## config.mk

```make
export PLATFORM = ihp-sg13g2
export DESIGN_NAME = uart_tx_arbiter
export DESIGN_NICKNAME = d
export VERILOG_FILES = /design/src/rtl/uart_pkg.sv /design/src/rtl/uart_tx_arbiter_rr_pick.sv /design/src/rtl/uart_tx_arbiter.sv
export SDC_FILE = /design/constraint.sdc
export NUM_CORES = 1
export LEC_CHECK = 0
export BUFFER_PORTS_ARGS = -buffer_cell sg13g2_buf_1
export CORE_MARGIN = 25
export CORE_UTILIZATION = 44
export CTS_CLUSTER_SIZE = 5
export DETAILED_ROUTE_END_ITERATION = 16
export HOLD_SLACK_MARGIN = 0.08
export PLACE_DENSITY = 0.8
export SYNTH_ARGS = -nofsm -noshare
export SYNTH_HDL_FRONTEND = slang
export SYNTH_SLANG_ARGS = --single-unit
export TNS_END_PERCENT = 100
```

## constraint.sdc

```tcl
create_clock -name clk -period 1 [get_ports clk]
set_input_delay 0.05 -clock clk [delete_from_list [all_inputs] [get_ports clk]]
set_output_delay 0.05 -clock clk [all_outputs]
set_load 0.01 [all_outputs]
```

## src/rtl/uart_pkg.sv

```systemverilog
// Shared constants and FSM state type for the UART transmit arbiter.
// Frame timing constants describe the 8N1 link the arbiter feeds.
package uart_pkg;

  localparam int BYTE_W = 8;
  localparam logic [7:0] ASCII_CR = 8'h0D;
  localparam int CLOCK_RATE = 100_000_000;
  localparam int BAUD_RATE = 9600;

  typedef enum logic [1:0] {
    IDLE,
    SEND,
    WAIT_HI,
    WAIT_LO
  } state_t;

endpackage

```

## src/rtl/uart_tx_arbiter_rr_pick.sv

```systemverilog
// rr_pick: rotate-priority encoder, first set bit scanning from i_ptr.
// Ports: i_req request vector, i_ptr start index, o_found, o_idx winner.
module rr_pick #(
  parameter int N_REQ = 3,
  parameter int GID_W = 2
) (
  input  logic [N_REQ-1:0] i_req,
  input  logic [GID_W-1:0] i_ptr,
  output logic             o_found,
  output logic [GID_W-1:0] o_idx
);

  always_comb begin
    int j;
    o_found = 1'b0;
    o_idx   = '0;
    for (int k = 0; k < N_REQ; k++) begin
      j = int'(i_ptr) + k;
      if (j >= N_REQ) j = j - N_REQ;
      if (!o_found && i_req[j]) begin
        o_found = 1'b1;
        o_idx   = GID_W'(j);
      end
    end
  end

endmodule

```

## src/rtl/uart_tx_arbiter.sv

```systemverilog
// uart_tx_arbiter: round-robin share of one UART transmitter among
// N_REQ requesters; multi-byte messages hold the grant until last.
// Ports: clk, rst (async high); req_valid/req_data/req_last in,
// req_ready out; tx_start/tx_data out, tx_busy in; grant_id, locked,
// timeout_flag status. Define UART_ARB_TIMEOUT_EN for the lock watchdog.
module uart_tx_arbiter
  import uart_pkg::*;
#(
  parameter int N_REQ = 3,
  parameter int GID_W = 2,
  parameter int TIMEOUT_CYCLES = 1_000_000
) (
  input  logic                    clk,
  input  logic                    rst,
  input  logic [N_REQ-1:0]        req_valid,
  input  logic [BYTE_W*N_REQ-1:0] req_data,
  input  logic [N_REQ-1:0]        req_last,
  output logic [N_REQ-1:0]        req_ready,
  output logic                    tx_start,
  output logic [BYTE_W-1:0]       tx_data,
  input  logic                    tx_busy,
  output logic [GID_W-1:0]        grant_id,
  output logic                    locked,
  output logic                    timeout_flag
);

  state_t             r_state, w_state_n;
  logic [GID_W-1:0]   r_ptr, w_ptr_n;
  logic [GID_W-1:0]   r_gid, w_gid_n;
  logic               r_lock, w_lock_n;
  logic               r_start, w_start_n;
  logic [BYTE_W-1:0]  r_data, w_data_n;
  logic [N_REQ-1:0]   r_ready, w_ready_n;

  logic               w_rr_found;
  logic [GID_W-1:0]   w_rr_idx;
  logic               w_hold_v;
  logic               w_found;
  logic [GID_W-1:0]   w_win;
  logic               w_to_fire;

  function automatic logic [GID_W-1:0] f_inc(input logic [GID_W-1:0] v);
    f_inc = (int'(v) == N_REQ - 1) ? '0 : v + 1'b1;
  endfunction

  rr_pick #(
    .N_REQ (N_REQ),
    .GID_W (GID_W)
  ) u_pick (
    .i_req   (req_valid),
    .i_ptr   (r_ptr),
    .o_found (w_rr_found),
    .o_idx   (w_rr_idx)
  );

  // While locked only the holder may be picked.
  assign w_hold_v = req_valid[r_gid];
  assign w_found  = r_lock ? w_hold_v : w_rr_found;
  assign w_win    = r_lock ? r_gid : w_rr_idx;

`ifdef UART_ARB_TIMEOUT_EN
  localparam int CNT_W = $clog2(TIMEOUT_CYCLES + 1);
  logic [CNT_W-1:0] r_cnt;
  logic             r_to_flag;
  logic             w_cnt_en;

  assign w_cnt_en  = r_lock && (r_state == IDLE) && !w_hold_v;
  assign w_to_fire = w_cnt_en && (r_cnt == CNT_W'(TIMEOUT_CYCLES - 1));

  always_ff @(posedge clk or posedge rst) begin
    if (rst) begin
      r_cnt     <= '0;
      r_to_flag <= 1'b0;
    end else begin
      if (r_state == SEND || w_to_fire) r_cnt <= '0;
      else if (w_cnt_en) r_cnt <= r_cnt + 1'b1;
      if (w_to_fire) r_to_flag <= 1'b1;
    end
  end

  assign timeout_flag = r_to_flag;
`else
  assign w_to_fire    = 1'b0;
  assign timeout_flag = 1'b0;
`endif

  always_comb begin
    w_state_n = r_state;
    w_ptr_n   = r_ptr;
    w_gid_n   = r_gid;
    w_lock_n  = r_lock;
    w_start_n = 1'b0;
    w_data_n  = r_data;
    w_ready_n = '0;
    unique case (r_state)
      IDLE: begin
        if (w_to_fire) begin
          w_lock_n = 1'b0;
          w_ptr_n  = f_inc(r_gid);
        end else if (!tx_busy && w_found) begin
          // Outputs are registered, so SEND values load on this edge.
          w_state_n = SEND;
          w_gid_n   = w_win;
          w_start_n = 1'b1;
          w_data_n  = req_data[int'(w_win)*BYTE_W +: BYTE_W];
          w_ready_n = N_REQ'(1) << w_win;
          w_lock_n  = !req_last[w_win];
          if (req_last[w_win]) w_ptr_n = f_inc(w_win);
        end
      end
      SEND:    w_state_n = WAIT_HI;
      WAIT_HI: if (tx_busy) w_state_n = WAIT_LO;
      WAIT_LO: if (!tx_busy) w_state_n = IDLE;
      default: w_state_n = IDLE;
    endcase
  end

  always_ff @(posedge clk or posedge rst) begin
    if (rst) begin
      r_state <= IDLE;
      r_ptr   <= '0;
      r_gid   <= '0;
      r_lock  <= 1'b0;
      r_start <= 1'b0;
      r_data  <= '0;
      r_ready <= '0;
    end else begin
      r_state <= w_state_n;
      r_ptr   <= w_ptr_n;
      r_gid   <= w_gid_n;
      r_lock  <= w_lock_n;
      r_start <= w_start_n;
      r_data  <= w_data_n;
      r_ready <= w_ready_n;
    end
  end

  assign req_ready = r_ready;
  assign tx_start  = r_start;
  assign tx_data   = r_data;
  assign grant_id  = r_gid;
  assign locked    = r_lock;

endmodule

```

## ihp-sg13g2_excerpts/config.mk

```make
# From ihp-sg13g2/config.mk (excerpt)
# The design's config.mk overrides what is set with ?=.
export DONT_USE_CELLS += \
sg13g2_lgcp_1 \
sg13g2_sighold \
sg13g2_slgcp_1 \
sg13g2_dfrbp_2
export IO_PLACER_V ?= Metal2
export IO_PLACER_H ?= Metal3
export MIN_ROUTING_LAYER    ?= Metal2
export MAX_ROUTING_LAYER    ?= Metal5
```

## ihp-sg13g2_excerpts/tech.lef

```lef
# From ihp-sg13g2/lef/sg13g2_tech.lef (excerpt)
LAYER Metal2
  TYPE ROUTING ;
  DIRECTION VERTICAL ;
  PITCH 0.48 ;
  WIDTH 0.20 ;
END Metal2
LAYER Metal3
  TYPE ROUTING ;
  DIRECTION HORIZONTAL ;
  PITCH 0.42 ;
  WIDTH 0.20 ;
END Metal3
LAYER Metal4
  TYPE ROUTING ;
  DIRECTION VERTICAL ;
  PITCH 0.48 ;
  WIDTH 0.20 ;
END Metal4
LAYER Metal5
  TYPE ROUTING ;
  DIRECTION HORIZONTAL ;
  PITCH 0.42 ;
  WIDTH 0.20 ;
END Metal5
# From ihp-sg13g2/lef/sg13g2_stdcell.lef (excerpt)
SITE CoreSite
  CLASS CORE ;
  SIZE 0.48 BY 3.78 ;
END CoreSite
```

## ihp-sg13g2_excerpts/setRC.tcl

```tcl
# From ihp-sg13g2/setRC.tcl (excerpt)
# kohm/um and pF/um, for estimates until the routed wires are extracted.
set_layer_rc -layer Metal2 -resistance 2.53519E-03 -capacitance 1.69121E-04
set_layer_rc -layer Metal3 -resistance 1.54329E-03 -capacitance 1.82832E-04
set_layer_rc -layer Metal4 -resistance 6.31424E-04 -capacitance 1.66454E-04
set_layer_rc -layer Metal5 -resistance 6.84051E-04 -capacitance 8.57431E-05
set_wire_rc -signal -resistance 2.07259E-03 -capacitance 1.73072E-04
set_wire_rc -clock -resistance 2.48603E-03 -capacitance 1.44812E-04
```

## ihp-sg13g2_excerpts/cells.lib

```liberty
/* An excerpt, not the whole library; the values are those that the flow read. It holds, for a
   selection of cell families, the type with the most instances after synthesis of run 1. Some cells
   of the worst setup path after layout of run 1 are included. Delay tables are given for some arcs
   of that path. Where several tables fit an arc's edges, the slowest sets its delay; tables that
   set no delay on this path are left out. Further tables are examples, with their first few index
   points only. Everything else is left out. */
/* ihp-sg13g2/lib/sg13g2_stdcell_typ_1p20V_25C.lib */
library (sg13g2_stdcell_typ_1p20V_25C) {
  delay_model : table_lookup;
  capacitive_load_unit (1,pf);
  leakage_power_unit : "1pW";
  time_unit : "1ns";
  voltage_unit : "1V";
  nom_temperature : 25;
  nom_voltage : 1.2;
  operating_conditions (sg13g2_stdcell_typ_1p20V_25C) {
    process : 1;
    temperature : 25;
    voltage : 1.2;
  }
  lu_table_template (TIMING_DELAY_7x7ds1) {
    variable_1 : input_net_transition;
    variable_2 : total_output_net_capacitance;
  }
  power_lut_template (passive_POWER_7x1ds1) {
    variable_1 : input_transition_time;
  }
  cell (sg13g2_a221oi_1) {
    area : 14.5152;
    pin (Y) {
      direction : "output";
      function : "!((A1*A2)+(B1*B2)+C1)";
      timing () {
        related_pin : "A1";
        timing_sense : negative_unate;
        timing_type : combinational;
        when : "(A2 * B1 * !B2 * !C1)";
        cell_rise (TIMING_DELAY_7x7ds1) {
          index_1 ("0.0186, 0.0966, 0.174, 0.3294, 0.6408, 1.263, 2.5074");
          index_2 ("0.001, 0.0234, 0.039, 0.0648, 0.108, 0.18, 0.3");
          values ( \
            "0.10679, 0.30735, 0.444921, 0.671691, 1.05128, 1.68375, 2.7378", \
            "0.135137, 0.3378, 0.475713, 0.703604, 1.08316, 1.71695, 2.77014", \
            "0.154811, 0.360753, 0.498959, 0.72667, 1.1073, 1.73988, 2.79421", \
            "0.183059, 0.401952, 0.541986, 0.770378, 1.15091, 1.784, 2.83895", \
            "0.219355, 0.471195, 0.61993, 0.854234, 1.2376, 1.87153, 2.92674", \
            "0.256057, 0.574737, 0.74316, 0.998888, 1.39894, 2.04265, 3.09675", \
            "0.29415, 0.717137, 0.92849, 1.22462, 1.67253, 2.3567, 3.43885" \
          );
        }
      }
    }
    pin (A1) {
      direction : "input";
      capacitance : 0.00296655;
      rise_capacitance : 0.00294125;
      fall_capacitance : 0.00299185;
    }
    pin (A2) {
      direction : "input";
      capacitance : 0.00300247;
      rise_capacitance : 0.00305076;
      fall_capacitance : 0.00295419;
    }
    pin (B1) {
      direction : "input";
      capacitance : 0.00292453;
      rise_capacitance : 0.00291621;
      fall_capacitance : 0.00293285;
    }
    pin (B2) {
      direction : "input";
      capacitance : 0.00302059;
      rise_capacitance : 0.00308525;
      fall_capacitance : 0.00295594;
    }
    pin (C1) {
      direction : "input";
      capacitance : 0.0028559;
      rise_capacitance : 0.00293337;
      fall_capacitance : 0.00277843;
    }
  }
  cell (sg13g2_a22oi_1) {
    area : 10.8486;
    cell_leakage_power : 138.865;
    pin (Y) {
      direction : "output";
      function : "!((A1*A2)+(B1*B2))";
    }
    pin (A1) {
      direction : "input";
      capacitance : 0.00310361;
      rise_capacitance : 0.00308057;
      fall_capacitance : 0.00312665;
    }
    pin (A2) {
      direction : "input";
      capacitance : 0.00309569;
      rise_capacitance : 0.00314706;
      fall_capacitance : 0.00304433;
    }
    pin (B1) {
      direction : "input";
      capacitance : 0.00303787;
      rise_capacitance : 0.00317505;
      fall_capacitance : 0.0029007;
    }
    pin (B2) {
      direction : "input";
      capacitance : 0.00301539;
      rise_capacitance : 0.00307879;
      fall_capacitance : 0.002952;
    }
  }
  cell (sg13g2_dfrbpq_1) {
    area : 48.9888;
    cell_leakage_power : 510.516;
    pin (Q) {
      direction : "output";
      function : "IQ";
    }
    pin (CLK) {
      direction : "input";
      capacitance : 0.00276968;
      rise_capacitance : 0.00296935;
      fall_capacitance : 0.00253673;
      internal_power () {
        rise_power (passive_POWER_7x1ds1) {
          index_1 ("0.0186, 0.0966, 0.174");
          values ( \
            "0.0110468, 0.0106605, 0.0106869" \
          );
        }
      }
    }
    pin (D) {
      direction : "input";
      capacitance : 0.00141962;
      rise_capacitance : 0.00140953;
      fall_capacitance : 0.00142972;
    }
    pin (RESET_B) {
      direction : "input";
      capacitance : 0.00508666;
      rise_capacitance : 0.00509659;
      fall_capacitance : 0.00507838;
    }
    ff (IQ,IQN) {
      clear : "RESET_B'";
      clocked_on : "CLK";
      next_state : "D";
    }
  }
  cell (sg13g2_mux2_1) {
    area : 18.144;
    cell_leakage_power : 246.339;
    pin (X) {
      direction : "output";
      function : "(!S*A0)+(S*A1)";
    }
    pin (A0) {
      direction : "input";
      capacitance : 0.00278055;
      rise_capacitance : 0.00282301;
      fall_capacitance : 0.00273808;
    }
    pin (A1) {
      direction : "input";
      capacitance : 0.00288461;
      rise_capacitance : 0.0029269;
      fall_capacitance : 0.00284232;
    }
    pin (S) {
      direction : "input";
      capacitance : 0.00505031;
      rise_capacitance : 0.00509659;
      fall_capacitance : 0.00500403;
    }
  }
  cell (sg13g2_nor2_1) {
    area : 7.2576;
    cell_leakage_power : 82.9235;
    pin (Y) {
      direction : "output";
      function : "!(A+B)";
      timing () {
        related_pin : "B";
        timing_sense : negative_unate;
        timing_type : combinational;
        cell_fall (TIMING_DELAY_7x7ds1) {
          index_1 ("0.0186, 0.0966, 0.174, 0.3294, 0.6408, 1.263, 2.5074");
          index_2 ("0.001, 0.0234, 0.039, 0.0648, 0.108, 0.18, 0.3");
          values ( \
            "0.0219387, 0.0737406, 0.108211, 0.165142, 0.260506, 0.419373, 0.68405", \
            "0.0431965, 0.119781, 0.157191, 0.215366, 0.310773, 0.469518, 0.734276", \
            "0.0545436, 0.154157, 0.198188, 0.261703, 0.359724, 0.518755, 0.783124", \
            "0.0688692, 0.205559, 0.262306, 0.339533, 0.449556, 0.615191, 0.880689", \
            "0.0873237, 0.280785, 0.358076, 0.459941, 0.597672, 0.790102, 1.0737", \
            "0.10902, 0.384406, 0.495475, 0.63532, 0.822689, 1.06863, 1.40788", \
            "0.131103, 0.515321, 0.67762, 0.882984, 1.14255, 1.48329, 1.92656" \
          );
        }
      }
    }
    pin (A) {
      direction : "input";
      capacitance : 0.00304068;
      rise_capacitance : 0.00301218;
      fall_capacitance : 0.00306918;
    }
    pin (B) {
      direction : "input";
      capacitance : 0.00291906;
      rise_capacitance : 0.00299277;
      fall_capacitance : 0.00284534;
    }
  }
}
```

# The excerpt's cells in the synthesized netlist of run 1
[synth_cells_by_type]
columns = ["cell_type", "n", "area_um2"]
rows = [
  ["dfrbpq_1", 19, 930.8],
  ["nor2_1", 12, 87.1],
  ["mux2_1", 11, 199.6],
  ["a22oi_1", 10, 108.5],
  ["a221oi_1", 3, 43.5],
  ["types not in the excerpt (21)", 57, 611.5],
  ["all cells", 112, 1980.9],
]

# Cell delays on the worst setup path of the routed design of run 1
# With extracted wires. A load is pins plus wire; the timer also models wire resistance, so a delay can differ from the table's value at that load.
[layout_launch]
kind = "register -> register"
launch_clk_at_ns = 0.1969
[layout_path_arcs]
columns = ["cell_type", "arc", "edges", "wire_delay_in_ns", "in_slew_ns", "output_load_pF", "cell_delay_ns", "t_out_ns"]
rows = [
  ["dfrbpq_2", "CLK->Q", "rise->rise", 0.0000, 0.0591, 0.0130, 0.2057, 0.4025],
  ["nand2b_1", "A_N->Y", "rise->rise", 0.0000, 0.0399, 0.0106, 0.0891, 0.4917],
  ["nor2_1", "B->Y", "rise->fall", 0.0002, 0.0624, 0.0051, 0.0460, 0.5378],
  ["a221oi_1", "A1->Y", "fall->rise", 0.0001, 0.0310, 0.0103, 0.1949, 0.7328],
  ["buf_4", "A->X", "rise->rise", 0.0001, 0.1911, 0.0469, 0.1861, 0.9190],
  ["mux2_1", "S->X", "rise->fall", 0.0007, 0.0666, 0.0074, 0.1780, 1.0977],
  ["a21oi_2", "A1->Y", "fall->rise", 0.0001, 0.0464, 0.0043, 0.0615, 1.1592],
  ["nand2b_1", "A_N->Y", "rise->rise", 0.0000, 0.0464, 0.0031, 0.0703, 1.2296],
]
[layout_path_end]
arrival_ns = 1.2296
t_required_ns = 1.0850
path_slack_ns = -0.1446

==> metrics.cfg, run 1 <==
[setup_path]
cp_slowest_cell = dfrbpq_2
startpoint = r_ptr[0]$_DFFE_PP0P_
crit_top_cell = nand2b_1
slowest_delay_ns = 0.21
crit_end = r_ptr[1]$_DFFE_PP0P_
critical-path-top-delay-family = compound AO/OA/AOI/OAI gates
arrival_ns = 1.23
worst_r2r_endpoint = r_ptr[1]$_DFFE_PP0P_
worstSetupPathType = reg2reg
required_ns = 1.08
path_depth = 7
cp_cell_sequence = nand2b_1, nor2_1, a221oi_1, buf_4, mux2_1, a21oi_2, nand2b_1
regToRegSetupSlack_ns = -0.14
worstPathMaxFanout = 8
endpoint_kind = flip-flop
crit_path_start_kind = flip-flop
worst_r2r_startpoint = r_ptr[0]$_DFFE_PP0P_
critPathBufInv = 1
rr_worst_depth = 7

[power]
seq_power_share = 0.722
p_sw_frac = 0.162
leakage_uw = 0.112
p_int_uw = 1210
power.share.clock = 0.184
combPwrFrac = 0.094
power_switching_uw = 234
power.density_nw_per_um2 = 537
ir_drop_uv = 6830

[floorplan]
die_h_um = 117
start_util = 0.465
ios = 49
die_area_um2 = 13700
tap_cells = 0
fp.coreArea_um2 = 4260
die_w_um = 117
rows = 17

[route]
wl_um = 5100
via_count = 1091
dr.first_iter.drc_count = 70
antenna_left = 0
route.detailed.drc = 0
viasPerCell = 5.68
wl_per_cell_um = 26.6
firstDrtPassIters = 4

[sta]
drv_slew = 0
rsz0062_at_grt = yes
fin_ws_ns = -0.145
post-route-period-util = 1.14
fin_crit_ns = 1.14
skew_ns = 0.00507
setup_viol = 17
hold_viol_final = 0
relSlewSlack = 0.909
drv_fanout = 0
tightest_slew_ns = 0.229
maxClockFrequency_mhz = 874
holdWs_ns = 0.0906

[synthesis]
ys_types = 26
avgSynthCellArea_um2 = 17.7
syn_inst = 112
synth_nets = 145
netlist_area_um2 = 1980
synth_top_area_cell = dfrbpq_1
synth.top_cells.by_area = dfrbpq_1 (47%), mux2_1 (10%), a22oi_1 (5.5%), a21oi_1 (4.6%), nor2_1 (4.4%)
ys_seq_area_frac = 0.470
synth-seq-cells = 19
ys_warn_count = 1
synth_top_area_share = 0.470

[global_routing]
grt_usage = 0.0509
grt_max_degree = 9
antenna_found_initial = 0
grt_pass1_vias = 1090
grt_pass1_wl_um = 7440
grt_overflow_total = 0

[final_layout]
layout.cells.most_common_list = buf_1 (67), dfrbpq_1 (16), nor2_1 (12)
antennaDiodeCount = 0
final_cells = 192
multi_input_area_um2 = 947
area.growth.synth_to_final_pct = 35.4
fillCellCount = 243
final_common_cell = buf_1
nNetsFinal = 226
regArea_um2 = 936
layout-drive-gt1-share = 0.193

[clocking]
numCtsBuffers = 5
clk_pin_slew_ns = 0.06
clock_sinks = 19
cts_root_buf = buf_2
cts_buffer_depth = 2
clock_latency_ns = 0.20
ctsHtreeMaxLevel = 2
cts_tree = built

[hold_path]
hp-class = in2reg
holdCritStartpoint = req_data[18]

[outcome]
status = finished with violations
violations = negative setup slack

[placed_design]
place_congestion = 0.566
dp.cells = 178
hpwl_um = 4020
numPortBuffers = 47

[job]
drv_cap = 0

cell type report:
cell class              count  share of cell area
inverters                   8              0.0183
clock buffers               5              0.0169
multi-input cells          78               0.353
clock inverters             1             0.00203
repair buffers             80               0.258
flip-flops and latches     19               0.349
tie cells                   1             0.00270
cell usage after synthesis:
library cell	n
nor4_2	1
nor2b_2	2
nor2b_1	4
or4_1	1
a21o_1	3
buf_4	4
o21ai_1	1
tielo	1
mux2_1	11
dfrbpq_1	19
nor2_2	1
inv_1	8
buf_1	1
nor2_1	12
buf_8	1
nand3_1	1
a221oi_1	3
mux2_2	4
nand2b_1	4
or2_1	2
a21oi_2	1
and3_2	1
a22oi_1	10
a21oi_1	10
and2_1	2
nor3_1	4
per-layer routing:
| metal | vias to the layer above | routed length (um) | global-route usage | part of all wire |
|---|---|---|---|---|
| Metal5 | - | 0 | 0 | 0 |
| Metal3 | 37 | 2250 | 0.0780 | 0.44 |
| Metal2 | 487 | 2660 | 0.131 | 0.52 |
| Metal1 | 567 | - | - | - |
| Metal4 | 0 | 186 | 0.00135 | 0.036 |
worst reg2reg max path, stage delays in order, from the launching register on:
cell and delay [ns]:
dfrbpq_2 0.21, nand2b_1 0.09, nor2_1 0.05, a221oi_1 0.19, buf_4 0.19, mux2_1 0.18
a21oi_2 0.06, nand2b_1 0.07
logic make-up after synthesis:
logic type / Yosys count / share of synthesized area
AND/OR/NAND/NOR: 35 / 0.165
AO/OA/AOI/OAI: 28 / 0.154
flip-flops: 19 / 0.470
multiplexers: 15 / 0.141
buffers and inverters: 14 / 0.0669
other: 1 / 0.00366
through the flow:
stage	utilization	worst slack, ns	total power [uW]	cell area, um^2	TNS, ns
after floorplan	-	-0.0394	1120	2020	-0.207
after global placement	0.570	-0.0857	1170	2430	-0.696
after detailed placement	0.570	-0.124	1180	2430	-1.39
after CTS	0.616	-0.104	1450	2620	-1.23
after global routing	0.630	-0.184	1490	2680	-2.45
final	0.630	-0.145	1440	2680	-1.66
state kept, by name (all words and copies together) (netlist names):
name,flops
grant_id,2
tx_start,1
r_state,2
locked,1
req_ready,3
tx_data,8
r_ptr,2
worst min-delay path by stage:
stage / endpoint / slack, ns / depth (start not counted)
floorplan: r_ptr[0]$_DFFE_PP0P_ / 0.13 / 1
global placement: r_ptr[0]$_DFFE_PP0P_ / 0.25 / 2
detailed placement: r_ptr[0]$_DFFE_PP0P_ / 0.26 / 2
CTS: tx_data[2]$_DFFE_PP0P_ / 0.08 / 3
global route: tx_data[2]$_DFFE_PP0P_ / 0.08 / 3
finish: tx_data[2]$_DFFE_PP0P_ / 0.09 / 3
power by group through the flow:
stage | Clock, uW | Sequential (uW) | Combinational (uW)
2_1_floorplan | 0 | 1060 | 57.2
3_3_place_gp | 0 | 1060 | 119
3_5_place_dp | 0 | 1060 | 125
4_1_cts | 271 | 1040 | 135
5_1_grt | 297 | 1040 | 150
6_report | 266 | 1040 | 136
repair_timing:
| item | CTS | global route |
|---|---|---|
| hold buffers | 4 | 0 |
| pin swaps | 3 | 4 |
| endpoints found under the hold margin | 3 | 0 |
| resized for setup | 10 | 13 |
| setup buffers | 3 | 1 |
| endpoints found under the setup margin | 16 | 17 |
No activity file was read; power rests on OpenSTA's default activity.
==> run 2: changes to the inputs <==
--- a/config.mk
+++ b/config.mk
@@ -12,6 +12,7 @@
 export DETAILED_ROUTE_END_ITERATION = 16
 export HOLD_SLACK_MARGIN = 0.08
 export PLACE_DENSITY = 0.8
+export RECOVER_POWER = 50
 export SYNTH_ARGS = -nofsm -noshare
 export SYNTH_HDL_FRONTEND = slang
 export SYNTH_SLANG_ARGS = --single-unit
==> run 2 against run 1 <==
The run still ends with negative setup slack unresolved. Combinational power about the same. Routed wire length down 0.63%. Clock skew down 0.0018 ns. Die area unchanged. Hold slack better by 0.0019 ns. Power down 0.19%. First-iteration DRC count up 8.6%. Critical path type unchanged. Clock power about the same. Sequential cell count unchanged. Non-clock buffer count unchanged. Cell count unchanged.
==> metrics.cfg, run 2 (synthesized netlist as in run 1, its figures left out) <==
[final_layout]
antennaDiodeCount = 0  ; unchanged
final_common_cell = buf_1
final_cells = 192  ; unchanged
regArea_um2 = 936  ; unchanged
area.growth.synth_to_final_pct = 35.3  ; about the same
multi_input_area_um2 = 947  ; unchanged
layout-drive-gt1-share = 0.188  ; -0.00521
fin_util = 0.630  ; about the same
fillCellCount = 244  ; +0.41%
nNetsFinal = 226  ; unchanged
largest_reg_flops = 8  ; unchanged
layout.cells.most_common_list = buf_1 (68), dfrbpq_1 (16), nor2_1 (12)

[route]
dr.first_iter.drc_count = 76  ; +8.6%
wl_per_cell_um = 26.4  ; -0.63%
wl_metal2_um = 2550  ; -4.1%
firstDrtPassIters = 4  ; unchanged
route.detailed.drc = 0  ; unchanged
metal3WireLength_um = 2240  ; -0.40%
viasPerCell = 5.69  ; about the same
route.metal4.wl_um = 272  ; +46%
via_count = 1092  ; +0.092%
wl_um = 5070  ; -0.63%
antenna_left = 0  ; unchanged

[outcome]
violations = negative setup slack
status = finished with violations

[floorplan]
rows = 17  ; unchanged
start_util = 0.465  ; unchanged
die_h_um = 117  ; unchanged
fp.coreArea_um2 = 4260  ; unchanged
tap_cells = 0  ; unchanged
die_w_um = 117  ; unchanged
die_area_um2 = 13700  ; unchanged
ios = 49  ; unchanged

[hold_path]
hp-class = in2reg
hold_depth = 3  ; unchanged

[job]
drv_cap = 0  ; unchanged

[sta]
post-route-period-util = 1.13  ; -0.0151
drv_fanout = 0  ; unchanged
holdWs_ns = 0.0925  ; +0.00187 ns
rsz0062_at_grt = yes
fin_crit_ns = 1.13  ; -0.0151 ns
maxClockFrequency_mhz = 885  ; +1.3%
tightest_slew_ns = 0.243  ; +0.0142 ns
drv_slew = 0  ; unchanged
relSlewSlack = 0.903  ; -0.00567
hold_viol_final = 0  ; unchanged
setup_viol = 17  ; unchanged
fin_ws_ns = -0.130  ; +0.0151 ns
skew_ns = 0.00326  ; -0.00181 ns

[power]
ir_drop_uv = 6790  ; -0.72%
leakage_uw = 0.112  ; about the same
power.density_nw_per_um2 = 537  ; -0.13%
total_power_uw = 1440  ; -0.19%

[setup_path]
worstPathMaxFanout = 8  ; unchanged
worstSetupPathType = reg2reg
worst_r2r_startpoint = r_ptr[0]$_DFFE_PP0P_
crit_end = r_ptr[1]$_DFFE_PP0P_
endpoint_kind = flip-flop
regToRegSetupSlack_ns = -0.13  ; +0.02 ns
required_ns = 1.08  ; about the same
startpoint = r_ptr[0]$_DFFE_PP0P_
rr_worst_depth = 7  ; unchanged
worst_r2r_endpoint = r_ptr[1]$_DFFE_PP0P_
crit_path_start_kind = flip-flop
arrival_ns = 1.21  ; -0.02 ns

[global_routing]
grt_usage = 0.0509  ; unchanged
grt_max_degree = 9  ; unchanged
grt_pass1_wl_um = 7440  ; unchanged
grt_pass1_vias = 1090  ; unchanged
grt_overflow_total = 0  ; unchanged
antenna_found_initial = 0  ; unchanged

[placed_design]
hpwl_um = 4020  ; unchanged
place_congestion = 0.566  ; unchanged
numPortBuffers = 47  ; unchanged
dp.cells = 178  ; unchanged
dp_slack_ns = -0.124  ; unchanged

[clocking]
numCtsBuffers = 5  ; unchanged
cts_buffer_depth = 2  ; unchanged
cts_tree = built
ctsHtreeMaxLevel = 2  ; unchanged
clk_pin_slew_ns = 0.06  ; about the same
cts_root_buf = buf_2
clock_sinks = 19  ; unchanged
clock_latency_ns = 0.19  ; about the same

-- run 2: cell types whose count changed in the layout (fill, tap and decap cells not counted) --
cell and delta:
buf_1 +1, buf_2 -1
-- run 2: routing by layer --
layer,part of all wire,global-route usage,vias up
Metal1,-,-,568
Metal5,0,0,-
Metal3,0.44,0.0780,48
Metal2,0.50,0.131,476
Metal4,0.054,0.00135,0
-- run 2: layout make-up --
type                       count  share of cell area
clock buffer                   5              0.0169
clock inverter                 1             0.00203
inverter                       8              0.0183
multi-input combinational     78               0.353
sequential                    19               0.349
tie                            1             0.00271
timing repair buffer          80               0.258
-- run 2: how the worst min path moves through the flow --
stage | start | endpoint | slack [ns]
5_1_grt | req_data[18] | tx_data[2]$_DFFE_PP0P_ | 0.08
3_5_place_dp | req_last[1] | r_ptr[0]$_DFFE_PP0P_ | 0.26
2_1_floorplan | req_last[1] | r_ptr[0]$_DFFE_PP0P_ | 0.13
4_1_cts | req_data[18] | tx_data[2]$_DFFE_PP0P_ | 0.08
3_3_place_gp | req_last[1] | r_ptr[0]$_DFFE_PP0P_ | 0.25
6_report | req_data[18] | tx_data[2]$_DFFE_PP0P_ | 0.09
-- run 2: what timing repair did --
action	in CTS	in global routing
setup buffers	3	1
hold endpoints to repair	3	0
setup endpoints to repair	16	17
resized for setup	10	13
hold buffers	4	0
pin swaps	3	4
-- run 2: worst max-delay path, stage by stage, from the launching register on --
cell and delay, ns:
dfrbpq_2 0.20, nand2b_1 0.09, nor2_1 0.04, a221oi_1 0.19
buf_4 0.18, mux2_1 0.18, a21oi_2 0.06, nand2b_1 0.07
-- run 2: stage by stage --
stage / instance area, um^2 / TNS (ns)
CTS: 2620 / -1.23
floorplan: 2020 / -0.207
global placement: 2430 / -0.696
detailed placement: 2430 / -1.39
finish: 2680 / -1.52
global route: 2680 / -2.45
-- run 2: power breakdown --
group	switching (uW)	internal [uW]	total [uW]
logic	60.1	75.3	135
clock network	161	102	263
registers	10.7	1030	1040
total	232	1210	1440
==> run 3: changes to the inputs <==
--- a/config.mk
+++ b/config.mk
@@ -7,11 +7,12 @@
 export LEC_CHECK = 0
 export BUFFER_PORTS_ARGS = -buffer_cell sg13g2_buf_1
 export CORE_MARGIN = 25
-export CORE_UTILIZATION = 44
+export CORE_UTILIZATION = 35
 export CTS_CLUSTER_SIZE = 5
 export DETAILED_ROUTE_END_ITERATION = 16
+export GPL_TIMING_DRIVEN = 0
 export HOLD_SLACK_MARGIN = 0.08
-export PLACE_DENSITY = 0.8
+export PLACE_DENSITY = 0.67
 export RECOVER_POWER = 50
 export SYNTH_ARGS = -nofsm -noshare
 export SYNTH_HDL_FRONTEND = slang
==> run 3 against run 2 <==
The run still ends with negative setup slack unresolved. Largest power group unchanged. Critical path type unchanged. Power increased by 5.8%. Global-route usage decreased by 0.40 points. Maximum frequency decreased by 5.4%.
==> metrics.cfg, run 3 (synthesized netlist as in run 1, its figures left out) <==
[sta]
setup_viol = 17  ; unchanged
drv_fanout = 0  ; unchanged
skew_ns = 0.00339  ; +0.000129 ns
drv_slew = 0  ; unchanged
fin_crit_ns = 1.19  ; +0.0650 ns
setup_tns_ns = -2.37  ; -0.847 ns
post-route-period-util = 1.19  ; +0.0650
hold_viol_final = 0  ; unchanged
maxClockFrequency_mhz = 837  ; -5.4%
fin_ws_ns = -0.195  ; -0.0650 ns
rsz0062_at_grt = yes
relSlewSlack = 0.909  ; +0.00548
tightest_slew_ns = 0.229  ; -0.0138 ns

[setup_path]
endpoint_kind = flip-flop
required_ns = 1.08  ; about the same
crit_end = r_state[0]$_DFFE_PP0P_
worstSetupPathType = reg2reg
crit_path_start_kind = flip-flop
worstPathMaxFanout = 8  ; unchanged
worst_r2r_endpoint = r_state[0]$_DFFE_PP0P_
regToRegSetupSlack_ns = -0.19  ; -0.06 ns
startpoint = grant_id[0]$_DFFE_PP0P_
rr_worst_depth = 8  ; +1
arrival_ns = 1.27  ; +0.06 ns
worst_r2r_startpoint = grant_id[0]$_DFFE_PP0P_

[clocking]
ctsHtreeMaxLevel = 2  ; unchanged
cts_buffer_depth = 2  ; unchanged
numCtsBuffers = 5  ; unchanged
clock_latency_ns = 0.19  ; about the same
clk_pin_slew_ns = 0.04  ; -0.02 ns
cts_root_buf = buf_4
clock_sinks = 19  ; unchanged
cts_tree = built

[floorplan]
die_h_um = 125  ; +6.9%
fp.coreArea_um2 = 5340  ; +26%
ios = 49  ; unchanged
die_w_um = 125  ; +6.9%
rows = 19  ; +2
die_area_um2 = 15700  ; +14%
start_util = 0.371  ; -0.0947
tap_cells = 0  ; unchanged

[hold_path]
hp-class = in2reg
holdCritStartpoint = req_data[23]

[job]
drv_cap = 0  ; unchanged

[global_routing]
grt_max_degree = 9  ; unchanged
grt_pass1_wl_um = 7900  ; +6.1%
grt_usage = 0.0469  ; -0.00403
grt_pass1_vias = 1135  ; +4.1%
antenna_found_initial = 0  ; unchanged
grt_overflow_total = 0  ; unchanged

[power]
power.density_nw_per_um2 = 510  ; -5.0%
ir_drop_uv = 2570  ; -62%
leakage_uw = 0.173  ; +55%

[final_layout]
design_area_um2 = 2990  ; +11%
antennaDiodeCount = 0  ; unchanged
layout-drive-gt1-share = 0.255  ; +0.0677
nNetsFinal = 226  ; unchanged
layout.cells.most_common_list = buf_1 (61), dfrbpq_1 (16), mux2_1 (11)
final_common_cell = buf_1
area.growth.synth_to_final_pct = 50.7
largest_reg_flops = 8  ; unchanged

[route]
viasPerCell = 5.71  ; +0.46%
wl_um = 5280  ; +4.1%
firstDrtPassIters = 4  ; unchanged
wl_per_cell_um = 27.5  ; +4.1%
route.detailed.drc = 0  ; unchanged
antenna_left = 0  ; unchanged
via_count = 1097  ; +0.46%
dr.first_iter.drc_count = 29  ; -62%

[outcome]
violations = negative setup slack
status = finished with violations

[placed_design]
hpwl_um = 4130  ; +2.8%
placed_area_um2 = 2420  ; -0.15%
place_congestion = 0.535  ; -5.6%
numPortBuffers = 47  ; unchanged

run 3: through the flow:
step	setup slack (ns)	std cells	util	hold slack, ns	total power (uW)
global route	-0.234	192	0.559	0.0981	1580
global placement	-0.160	159	0.443	0.248	1160
CTS	-0.181	189	0.545	0.0843	1530
floorplan	-0.0394	112	-	0.129	1120
detailed placement	-0.491	167	0.454	0.252	1170
finish	-0.195	192	0.559	0.0867	1520
run 3: repair_timing:
| item | CTS | global route |
|---|---|---|
| gates resized for setup | 31 | 13 |
| endpoints found under the hold margin | 4 | 0 |
| setup endpoints to repair | 18 | 18 |
| setup buffers | 11 | 3 |
| pin swaps | 6 | 8 |
| hold buffers | 5 | 0 |
run 3: worst max-delay path, stage by stage, from the launching register on:
cell and delay, ns:
dfrbpq_2 0.21, mux2_2 0.19, a221oi_1 0.20, nor2b_2 0.09, buf_8 0.09, buf_16 0.07, buf_16 0.07, buf_16 0.07
a21o_1 0.10
run 3: area by class of cell:
class,instances,area (um^2)
buffer,6,160
clock buffer,5,72.6
clock inverter,1,5.44
fill,290,2360
inverter,8,47.2
multi-input combinational,78,985
sequential,19,936
tie,1,7.26
timing repair buffer,74,773
run 3: how the worst min path moves through the flow:
stage                     cells after the start                      to  slack (ns)
final                                         3  tx_data[7]$_DFFE_PP0P_        0.09
after global placement                        2    r_ptr[0]$_DFFE_PP0P_        0.25
after detailed placement                      2    r_ptr[0]$_DFFE_PP0P_        0.25
after floorplan                               1    r_ptr[0]$_DFFE_PP0P_        0.13
after global routing                          2  r_state[0]$_DFFE_PP0P_         0.1
after CTS                                     3  tx_data[7]$_DFFE_PP0P_        0.08
run 3: layer usage:
layer   wire length, um  track usage  part of all wire  vias to the layer above
Metal3             2380       0.0752              0.45                       31
Metal2             2720        0.117              0.52                      493
Metal4              175            0             0.033                        0
Metal5                0            0                 0                        -
Metal1                -            -                 -                      573
run 3: power breakdown:
| part | total [uW] | switching (uW) | internal (uW) |
|---|---|---|---|
| clock network | 351 | 165 | 186 |
| registers | 1060 | 21.5 | 1040 |
| logic | 115 | 46.8 | 68.2 |
| total | 1520 | 233 | 1290 |
